### src/rtl/jtag_pkg.sv
// Shared JTAG definitions: IEEE 1149.1 TAP state encodings and instruction
// decode constants used by the TAP controller and the instruction register.
package jtag_pkg;

  typedef enum logic [3:0] {
    TLR      = 4'hF,
    RTI      = 4'hC,
    SEL_DR   = 4'h7,
    CAP_DR   = 4'h6,
    SH_DR    = 4'h2,
    EX1_DR   = 4'h1,
    PAUSE_DR = 4'h3,
    EX2_DR   = 4'h0,
    UPD_DR   = 4'h5,
    SEL_IR   = 4'h4,
    CAP_IR   = 4'hE,
    SH_IR    = 4'hA,
    EX1_IR   = 4'h9,
    PAUSE_IR = 4'hB,
    EX2_IR   = 4'h8,
    UPD_IR   = 4'hD
  } tap_state_t;

  localparam int                IR_LEN     = 4;
  localparam logic [IR_LEN-1:0] IR_EXTEST  = 4'h0;
  localparam logic [IR_LEN-1:0] IR_IDCODE  = 4'h1;
  localparam logic [IR_LEN-1:0] IR_SAMPLE  = 4'h2;
  localparam logic [IR_LEN-1:0] IR_BYPASS  = 4'hF;
  localparam int                ID_LEN     = 32;
  localparam int                BYPASS_LEN = 1;

  // TLR sits in the upper nibble range but belongs to the DR side of the mux.
  function automatic logic is_ir_side(input tap_state_t s);
    case (s)
      SEL_IR, CAP_IR, SH_IR, EX1_IR, PAUSE_IR, EX2_IR, UPD_IR: is_ir_side = 1'b1;
      default:                                                 is_ir_side = 1'b0;
    endcase
  endfunction

endpackage

### src/rtl/tap_clock_gate.sv
// Glitch-free clock gate: enable is captured on falling tck, so the AND with
// tck can only open or close while tck is low.
module tap_clock_gate (
  input  logic tck,
  input  logic trst,
  input  logic en,
  output logic gclk
);

  logic en_q;

  always_ff @(negedge tck or posedge trst) begin
    if (trst) en_q <= 1'b0;
    else      en_q <= en;
  end

  assign gclk = tck & en_q;

endmodule

### src/rtl/tap_controller.sv
// IEEE 1149.1 TAP controller: 16-state FSM on rising tck, control outputs
// registered on falling tck, gated DR/IR clocks.
module tap_controller
  import jtag_pkg::*;
(
  input  logic       tck,
  input  logic       trst,
  input  logic       tms,
  output logic [3:0] tap_state,
  output logic       tap_reset,
  output logic       select,
  output logic       enable,
  output logic       captureDR,
  output logic       shiftDR,
  output logic       clockDR,
  output logic       updateDR,
  output logic       captureIR,
  output logic       shiftIR,
  output logic       clockIR,
  output logic       updateIR
);

  tap_state_t state, state_next;

  always_ff @(posedge tck or posedge trst) begin
    if (trst) state <= TLR;
    else      state <= state_next;
  end

  always_comb begin
    state_next = state;
    case (state)
      TLR:      state_next = tms ? TLR      : RTI;
      RTI:      state_next = tms ? SEL_DR   : RTI;
      SEL_DR:   state_next = tms ? SEL_IR   : CAP_DR;
      CAP_DR:   state_next = tms ? EX1_DR   : SH_DR;
      SH_DR:    state_next = tms ? EX1_DR   : SH_DR;
      EX1_DR:   state_next = tms ? UPD_DR   : PAUSE_DR;
      PAUSE_DR: state_next = tms ? EX2_DR   : PAUSE_DR;
      EX2_DR:   state_next = tms ? UPD_DR   : SH_DR;
      UPD_DR:   state_next = tms ? SEL_DR   : RTI;
      SEL_IR:   state_next = tms ? TLR      : CAP_IR;
      CAP_IR:   state_next = tms ? EX1_IR   : SH_IR;
      SH_IR:    state_next = tms ? EX1_IR   : SH_IR;
      EX1_IR:   state_next = tms ? UPD_IR   : PAUSE_IR;
      PAUSE_IR: state_next = tms ? EX2_IR   : PAUSE_IR;
      EX2_IR:   state_next = tms ? UPD_IR   : SH_IR;
      UPD_IR:   state_next = tms ? SEL_DR   : RTI;
      default:  state_next = TLR;
    endcase
  end

  assign tap_state = state;

  // Controls decoded from the current state, applied half a cycle later.
  logic cap_dr_d, sh_dr_d, upd_dr_d, cap_ir_d, sh_ir_d, upd_ir_d;

  always_comb begin
    cap_dr_d = (state == CAP_DR);
    sh_dr_d  = (state == SH_DR);
    upd_dr_d = (state == UPD_DR);
    cap_ir_d = (state == CAP_IR);
    sh_ir_d  = (state == SH_IR);
    upd_ir_d = (state == UPD_IR);
  end

  always_ff @(negedge tck or posedge trst) begin
    if (trst) begin
      tap_reset <= 1'b1;
      select    <= 1'b0;
      enable    <= 1'b0;
      captureDR <= 1'b0;
      shiftDR   <= 1'b0;
      updateDR  <= 1'b0;
      captureIR <= 1'b0;
      shiftIR   <= 1'b0;
      updateIR  <= 1'b0;
    end else begin
      tap_reset <= (state == TLR);
      select    <= is_ir_side(state);
      enable    <= sh_dr_d | sh_ir_d;
      captureDR <= cap_dr_d;
      shiftDR   <= sh_dr_d;
      updateDR  <= upd_dr_d;
      captureIR <= cap_ir_d;
      shiftIR   <= sh_ir_d;
      updateIR  <= upd_ir_d;
    end
  end

  tap_clock_gate u_gate_dr (
    .tck  (tck),
    .trst (trst),
    .en   (cap_dr_d | sh_dr_d),
    .gclk (clockDR)
  );

  tap_clock_gate u_gate_ir (
    .tck  (tck),
    .trst (trst),
    .en   (cap_ir_d | sh_ir_d),
    .gclk (clockIR)
  );

endmodule

### config.mk
export PLATFORM = asap7
export DESIGN_NAME = tap_controller
export DESIGN_NICKNAME = d
export VERILOG_FILES = /design/src/rtl/jtag_pkg.sv /design/src/rtl/tap_clock_gate.sv /design/src/rtl/tap_controller.sv
export SDC_FILE = /design/constraint.sdc
export NUM_CORES = 1
export LEC_CHECK = 0
export ABC_AREA = 1
export BUFFER_PORTS_ARGS = -buffer_cell BUFx3_ASAP7_75t_R
export CORE_MARGIN = 3
export CORE_UTILIZATION = 35
export CORNER = TC
export DETAILED_ROUTE_END_ITERATION = 7
export GPL_ROUTABILITY_DRIVEN = 1
export SYNTH_ARGS = -nofsm -noshare
export SYNTH_HDL_FRONTEND = slang
export SYNTH_SLANG_ARGS = --single-unit
### constraint.sdc
# times in ps, capacitances in fF
create_clock -name tck -period 240 [get_ports tck]
set_clock_uncertainty 5 [all_clocks]
set_input_delay 12 -clock tck [delete_from_list [all_inputs] [get_ports tck]]
set_output_delay 12 -clock tck [all_outputs]
set_load 5 [all_outputs]
Word-level counts from Yosys, hierarchy flattened
Cells that the tools add are included.
Widths: inputs -> output; s select.
{"block": "word_totals", "mem_bits_ro": 0, "ram_bits": 0, "input_bits": 3, "reg_bits": 15, "output_inout_bits": 15, "latchBits": 0, "memories": 0}
{"block": "classes", "n_div": 0, "muxes": 14, "n_lt_le_gt_ge": 0, "multipliers": 0, "bitwise": 5, "n_reduce_logical": 5, "addsub": 0, "n_eq_ne": 15, "shifts": 0}
{"op": "$pmux 4 s12", "count": 1}
{"op": "$eq 4x4->1 const B", "count": 8}
{"op": "$eq 4x3->1 const B", "count": 4}
{"op": "$mux 2", "count": 6}
{"op": "$mux 3", "count": 4}
{"op": "$eq 4x2->1 const B", "count": 2}
{"op": "$reduce_or 7->1", "count": 1}
{"op": "$eq 4x1->1 const B", "count": 1}
{"op": "$logic_not 4->1", "count": 1}
{"op": "$mux 4", "count": 1}
{"op": "$reduce_or 2->1", "count": 2}
{"op": "$or 1x1->1", "count": 3}
{"op": "$reduce_or 3->1", "count": 1}
{"op": "$and 1x1->1", "count": 2}
{"op": "$mux 1", "count": 2}

Depth between registers and ports, before layout
Gate-level depths: netlist (run 1).
{"block": "depth", "ltp_word": 3, "mapped_depth": 5, "ltp_nobuf": 4}

Modules after synthesis
A second synthesis (run 1) with hierarchy kept.
{"block": "hier_totals", "hier_cells": 81, "hier_area_um2": 12.320}
{"mod": "tap_controller", "instances": 1, "seq_area_each_um2": 4.928, "cells_per_inst": 71, "area_each_um2": 10.920}
{"mod": "tap_clock_gate", "instances": 2, "seq_area_each_um2": 0.379, "cells_per_inst": 5, "area_each_um2": 0.700}

==> impl_metrics.json, run 1 <==
{
  "synth.largest_area_cell": "DFFASRHQNx1",
  "routed_wl_um": 236,
  "status": "complete, but fails checks",
  "clock_latency_ps": 47,
  "holdCritPathClass": "input pin to asynchronous set/reset pin",
  "via_per_inst": 4.39,
  "cts_tree": "done",
  "ant_nets": 0,
  "yosysWarnings": 1,
  "first_global_vias": 823,
  "power_density_nw_per_um2": 31900,
  "fin_ws_ps": -52.8,
  "avgRoutedWirePerCell_um": 1.30,
  "mostFrequentLayoutCells": "32 x BUFx3, 24 x INVx1, 15 x DFFASRHQNx1, 15 x TIEHIx1",
  "grt_usage_pct": 2.19,
  "grt_max_degree": 16,
  "ys.flop_type": "DFFASRHQNx1",
  "hpwl_um": 184,
  "overflow": 0,
  "h-tree-depth": 1,
  "gp_congestion": 0.485,
  "cts_buffers": 3,
  "synthCells": 70,
  "initial_core_util_pct": 38.2,
  "r2r_start": "tap_state[0]",
  "num_rows": 19,
  "ys_types": 18,
  "largest_reg_flops": 4,
  "clock_path_buffers": 2,
  "slew_headroom_pct": 88.4,
  "dpl_worst_slack_ps": -56.0,
  "stdcell_area_um2": 17.3,
  "wl_m4_um": 33,
  "synth_top_cell_area_share_pct": 53.2,
  "dr_wl_m3_um": 114,
  "dr.pass1.iters": 2,
  "diodes": 0,
  "cp-startpoint": "u_gate_ir.en_q",
  "worstPathArrival_ps": 276,
  "critPathCaptureType": "primary output",
  "fp.coreArea_um2": 28.0,
  "die_w_um": 11.5,
  "dr.first_iter.drc_count": 6,
  "cp.required_ps": 223,
  "vias": 794,
  "finalPower_w": 0.000553,
  "tightest_slew_ps": 37.0,
  "io_pins": 18,
  "async_flop_share_pct": 100,
  "n_fill_cell": 169,
  "num-nets-final": 147,
  "multi_input_area_um2": 3.75,
  "seq_area_um2": 5.69,
  "fp.dieH_um": 11.5,
  "max-cap-violations": 0,
  "cp_max_fo": 1,
  "io_buffer_count": 17,
  "synthToLayoutAreaGrowth_pct": 62.1,
  "grt_pass1_wl_um": 374,
  "rsz0062_at_grt": "true",
  "netlist_area_um2": 10.7,
  "wl_m2_um": 74,
  "p_leak_nw": 12.9,
  "violations": "setup timing",
  "root_buffer": "BUFx2",
  "avgSynthCellArea_um2": 0.153,
  "yosys_register_bits": 15,
  "finalSetupViolCount": 24,
  "maxSlewViolCount": 0,
  "final_common_cell": "BUFx3",
  "drc": 0,
  "start_kind": "flip-flop",
  "dpl_cell_area_um2": 15.3,
  "finalHoldViolCount": 0,
  "hold_ws_ps": 9.19,
  "path_clk_slew_ps": 37,
  "setup_tns_ps": -925,
  "die-area_um2": 133,
  "critical_path_class": "flip-flop to primary output",
  "synth-seq-area-share_pct": 53.2,
  "final_layout_size_suffix_gt1_share_pct": 44.8,
  "synthTopCellsByArea": "DFFASRHQNx1 53%, NAND2x2 5.5%, NOR2x2 5.5%, INVx1 5.3%, AND3x1 4.9%",
  "ir_drop_v": 0.0120
}
[per-stage QoR]
| stage | util, % | std cells |
|---|---|---|
| final | 61.9 | 181 |
| after global routing | 61.9 | 181 |
| after CTS | 61.2 | 180 |
| after detailed placement | 54.7 | 154 |
| after global placement | 54.7 | 154 |
| after floorplan | - | 84 |
[path summary, 6_finish.rpt]
kind / endpoint / slack [ps] / depth (start not counted)
min in group tck: tap_state[0] / 17 / 5
worst min-delay path: tap_state[3] / 9 / 5
worst max-delay path: clockIR / -53 / 2
worst max register to register: select / -47 / 5
max in group asynchronous: tap_reset / 78 / 5
worst min register to register: tap_state[3] / 77 / 2
[power breakdown]
part / switching (W) / internal [W]
Combinational: 0.000187 / 0.000165
Clock: 0.0000561 / 0.0000292
Sequential: 0.0000129 / 0.000103
[area by class of cell]
type	count	area share, %
tie cells	15	3.79
clock inverters	14	3.70
inverters	16	5.39
multi-input cells	35	21.6
repair buffers	43	24.0
well taps	38	6.40
flip-flops and latches	15	32.8
clock buffers	5	2.27
[cell usage after synthesis (2+ instances only)]
master	n
DFFASRHQNx1	15
INVx1	13
AND3x1	6
NAND2x1	5
AO21x1	4
NAND2x2	4
NOR2x1	4
NOR2x2	4
OAI21x1	4
AND2x2	2
BUFx6f	2
[routing by layer]
layer | vias to the layer above | track usage (%) | share of wire (%)
M5 | 0 | 1.13 | 5.5
M3 | 32 | 4.37 | 48
M2 | 418 | 3.49 | 31
M6 | 0 | 0 | 0
M7 | - | 0 | 0
M1 | 336 | - | -
M4 | 8 | 1.77 | 14
[kinds of logic after synthesis]
kind of cell / synth area share [%]
simple gates: 26.3
buf+inv: 11.3
flops: 53.2
compound gates: 8.73
other cells: 0.409
[worst max-delay path, cell delays in order, from the launching register on]
cell         delay [ps]
DFFASRHQNx1          58
NOR2x1               13
BUFx3                24
[timing repair]
action | in CTS | in global routing
setup buffers | 5 | 3
setup endpoints to repair | 25 | 25
resized for setup | 3 | 4
endpoints found under the hold margin | 8 | 0
hold buffers | 5 | 0
pin swaps | 9 | 1
Note: power is estimated with default switching activity, not from simulation.
==> run 2, diff against run 1 <==
BUFFER_PORTS_ARGS = default   (was -buffer_cell BUFx3_ASAP7_75t_R)
DONT_BUFFER_PORTS = 1   (was default)
SLEW_MARGIN = 20   (was default)
==> impl_metrics.json, run 2 (synthesis results as in run 1) <==
{
  "num-nets-final": 133,
  "grtUsagem3_pct": 3.48,
  "vias": 751,
  "cts_buffers": 3,
  "cp-startpoint": "tap_state[3]",
  "r2r_start": "tap_state[3]",
  "ant_nets": 0,
  "via_per_inst": 4.50,
  "mostFrequentLayoutCells": "20 x BUFx3, 15 x INVx1, 15 x DFFASRHQNx1, 15 x TIEHIx1, 10 x INVx2",
  "overflow": 0,
  "worstPathArrival_ps": 204,
  "cts_tree": "done",
  "io_pins": 18,
  "power_density_nw_per_um2": 33400,
  "grt_usage_pct": 2.10,
  "num_rows": 19,
  "hpwl_um": 177,
  "r2r_cells": 3,
  "cp-endpoint": "captureIR",
  "seq_area_um2": 5.69,
  "synthToLayoutAreaGrowth_pct": 53.1,
  "r2r_slack_ps": -51,
  "top_usage_layer": "M2",
  "cp_max_fo": 5,
  "slowest_delay_ps": 84,
  "stdcell_area_um2": 16.4,
  "io_buffer_count": 0,
  "clock_path_buffers": 2,
  "finalSetupViolCount": 24,
  "critical_path_class": "flip-flop to flip-flop",
  "path_clk_slew_ps": 33,
  "fp.coreArea_um2": 28.0,
  "grt_pass1_wl_um": 352,
  "root_buffer": "BUFx2",
  "dpl_cell_area_um2": 13.7,
  "status": "complete, but fails checks",
  "path_cells": "BUFx3 -> NOR2x1 -> AND2x2",
  "first_global_vias": 760,
  "wl_m4_um": 33,
  "fin_ws_ps": -51.0,
  "finalPower_w": 0.000547,
  "drc": 0,
  "tightest_slew_ps": 100,
  "grt_util_m2_pct": 3.62,
  "violations": "setup timing",
  "largest_reg_flops": 4,
  "gp_congestion": 0.481,
  "dr_wl_m3_um": 93,
  "max-cap-violations": 0,
  "slew_headroom_pct": 68.6,
  "fp.dieH_um": 11.5,
  "dr.first_iter.drc_count": 9,
  "setup_tns_ps": -851,
  "avgRoutedWirePerCell_um": 1.33,
  "rsz0062_at_grt": "true",
  "n_fill_cell": 156,
  "crit_path_top_delay_cell": "DFFASRHQNx1",
  "m4_usage_pct": 2.16,
  "finalHoldViolCount": 0,
  "initial_core_util_pct": 38.2,
  "final_layout_size_suffix_gt1_share_pct": 47.3,
  "grt_max_degree": 13,
  "clock_latency_ps": 54,
  "routed_wl_um": 222,
  "dr.pass1.iters": 2,
  "critPathCaptureType": "flip-flop",
  "ir_drop_v": 0.0133,
  "diodes": 0,
  "start_kind": "flip-flop",
  "rr_endpoint": "captureIR",
  "h-tree-depth": 1,
  "die-area_um2": 133,
  "wl_m2_um": 77,
  "p_leak_nw": 11.3,
  "maxSlewViolCount": 0,
  "multi_input_area_um2": 3.86,
  "holdCritPathClass": "input pin to asynchronous set/reset pin",
  "die_w_um": 11.5,
  "final_common_cell": "BUFx3",
  "hold_ws_ps": 3.47,
  "cp.required_ps": 153
}
==> run 2: critical path, delay by kind of cell, from the launching register on <==
family	cells	cell delay, ps
flops	1	84
buf+inv	1	37
simple gates	2	36
==> run 2: layout make-up <==
class,instances,share of cell area (%)
tie cells,15,4.01
repair buffers,31,18.3
clock inverters,13,3.48
well taps,38,6.77
flip-flops and latches,15,34.8
inverters,16,6.51
clock buffers,4,2.58
multi-input cells,35,23.6
==> run 2: worst min-delay path by stage <==
stage               cells after the start  slack [ps]      endpoint
detailed placement                      2          16  tap_state[2]
global placement                        2          16  tap_state[2]
floorplan                               2          14  tap_state[2]
CTS                                     4           1  tap_state[3]
global route                            2           5  tap_state[1]
finish                                  2           3  tap_state[0]
==> run 2: stage by stage <==
stage / util [%] / setup WS (ps) / std cells
2_1_floorplan: - / -78.7 / 84
3_3_place_gp: 48.9 / -52.8 / 136
3_5_place_dp: 48.9 / -54.3 / 136
4_1_cts: 56.4 / -50.6 / 161
5_1_grt: 58.5 / -53.6 / 167
6_report: 58.5 / -51.0 / 167
==> run 2: timing repair <==
item,in CTS,in global routing
pin swaps,2,4
gates resized for setup,14,2
setup endpoints to repair,24,26
hold buffers,4,1
endpoints found under the hold margin,4,1
setup buffers,5,5
cloned,0,0
==> run 2: layer usage <==
| layer | up-vias | share of wire (%) |
|---|---|---|
| M6 | 0 | 0 |
| M4 | 18 | 15 |
| M3 | 36 | 42 |
| M1 | 308 | - |
| M7 | - | 0 |
| M2 | 389 | 35 |
| M5 | 0 | 7.2 |
==> run 2: report_power, final <==
group	switching, W	leakage (nW)	internal (W)
combinational	0.000180	7.85	0.000146
clock	0.0000569	1.07	0.0000421
sequential	0.0000195	2.36	0.000103
total	0.000256	11.3	0.000291
==> run 3, diff against run 2 <==
CORE_ASPECT_RATIO = 0.75   (was default)
==> impl_metrics.json, run 3 (synthesis results as in run 1) <==
{
  "clock_path_buffers": 2,
  "slew_headroom_pct": 68.5,
  "status": "complete, but fails checks",
  "overflow": 0,
  "root_buffer": "BUFx2",
  "mostFrequentLayoutCells": "25 x BUFx3, 15 x INVx1, 15 x DFFASRHQNx1, 15 x TIEHIx1, 10 x INVx2",
  "die_w_um": 12.4,
  "holdCritPathClass": "input pin to flip-flop",
  "num_rows": 16,
  "critPathCaptureType": "flip-flop",
  "p_leak_nw": 11.6,
  "utilization_pct": 60.3,
  "initial_core_util_pct": 39.2,
  "routed_wl_um": 240,
  "first_global_vias": 827,
  "via_per_inst": 4.71,
  "io_buffer_count": 0,
  "ir_drop_v": 0.00640,
  "tightest_slew_ps": 101,
  "worstPathArrival_ps": 206,
  "pwr-share-comb_pct": 61.0,
  "path_cells": "BUFx6f -> NOR2x2 -> INVx2 -> AO21x1 -> NAND2x2",
  "diodes": 0,
  "cts_buffers": 3,
  "synthToLayoutAreaGrowth_pct": 54.0,
  "finalPower_w": 0.000567,
  "vias": 773,
  "largest_reg_flops": 4,
  "critical_path_class": "flip-flop to flip-flop",
  "hpwl_um": 181,
  "ant_nets": 0,
  "finalSetupViolCount": 24,
  "fp.coreArea_um2": 27.3,
  "path_clk_slew_ps": 36,
  "gp_congestion": 0.474,
  "n_fill_cell": 147,
  "fp.dieH_um": 10.8,
  "num-nets-final": 136,
  "drc": 0,
  "io_pins": 18,
  "start_kind": "flip-flop",
  "h-tree-depth": 1,
  "avgRoutedWirePerCell_um": 1.46,
  "clock_latency_ps": 56,
  "die-area_um2": 134,
  "cp_max_fo": 3,
  "finalHoldViolCount": 0,
  "cts_tree": "done",
  "rsz0062_at_grt": "true",
  "switching_share_pct": 46.6,
  "sequentialPowerShare_pct": 21.2,
  "slowest_delay_ps": 71,
  "cp.required_ps": 154,
  "max-cap-violations": 0,
  "power_density_nw_per_um2": 34400,
  "dr.first_iter.drc_count": 1,
  "dr.pass1.iters": 2,
  "final_layout_size_suffix_gt1_share_pct": 49.2,
  "pwr-share-clk_pct": 17.8,
  "grt_max_degree": 13,
  "p_switching_w": 0.000264,
  "grt_usage_pct": 2.35,
  "maxSlewViolCount": 0,
  "violations": "setup timing",
  "grt_pass1_wl_um": 387,
  "final_common_cell": "BUFx3",
  "fin_ws_ps": -52.3,
  "intPower_w": 0.000303,
  "crit_path_top_delay_cell": "DFFASRHQNx1"
}
run 3: changes by cell type in the layout (fill, tap and decap cells not counted), sizes merged:
cell / previous run / this run
BUF: 35 / 38
run 3: metrics by stage:
stage	cell area [µm²]	hold WS, ps	cells	setup TNS [ps]	setup slack, ps
global placement	14.0	16.1	135	-373	-52.3
global route	16.5	0.605	164	-929	-55.2
finish	16.5	1.88	164	-820	-52.3
CTS	16.2	1.11	162	-794	-49.4
detailed placement	14.0	16.5	135	-378	-54.7
floorplan	11.3	14.4	84	-566	-78.7
run 3: timing repair:
item | CTS | global route
hold buffers | 4 | 0
pin swaps | 7 | 1
endpoints found under the setup margin | 24 | 25
endpoints found under the hold margin | 4 | 0
gates resized for setup | 13 | 3
setup buffers | 7 | 2
run 3: area by class of cell:
type | instances | area [µm²] | share of cell area, %
Clock inverter | 13 | 0.569 | 3.45
Clock buffer | 4 | 0.423 | 2.57
Sequential cell | 15 | 5.69 | 34.5
Timing Repair Buffer | 34 | 3.21 | 19.5
Tap cell | 32 | 0.933 | 5.67
Multi-Input combinational cell | 35 | 3.92 | 23.8
Tie cell | 15 | 0.656 | 3.99
Inverter | 16 | 1.06 | 6.47
run 3: power by group through the flow:
stage / Clock [W] / Sequential [W] / Combinational, W
floorplan: 0.0000238 / 0.000127 / 0.000194
global placement: 0.0000238 / 0.000117 / 0.000295
detailed placement: 0.0000238 / 0.000117 / 0.000297
CTS: 0.000101 / 0.000120 / 0.000334
global route: 0.000109 / 0.000122 / 0.000360
finish: 0.000101 / 0.000120 / 0.000346
run 3: final timing paths:
check / start / to / slack [ps] / cells after the start
max in group asynchronous: trst / tap_reset / 105 / 1
setup / recovery: tap_state[3] / select / -52 / 5
setup reg to reg: tap_state[3] / select / -52 / 5
hold reg to reg: tap_state[3] / tap_state[3] / 87 / 3
min in group asynchronous: trst / tap_state[1] / 2 / 2
hold / removal: tms / tap_state[3] / 2 / 4
run 3: critical path: cells and delay by family, from the launching register on:
kind	cells	cell delay (ps)
and+or+nand+nor	2	24
buffers and inverters	2	34
DFF	1	71
AOI/OAI and AO/OA	1	27
run 3: per-layer routing:
metal	vias to the layer above	wire length (µm)	GRT usage, %
M6	0	0	0
M1	314	-	-
M5	0	15	1.06
M7	-	0	0
M2	416	85	4.11
M4	15	26	2.10
M3	28	112	4.36
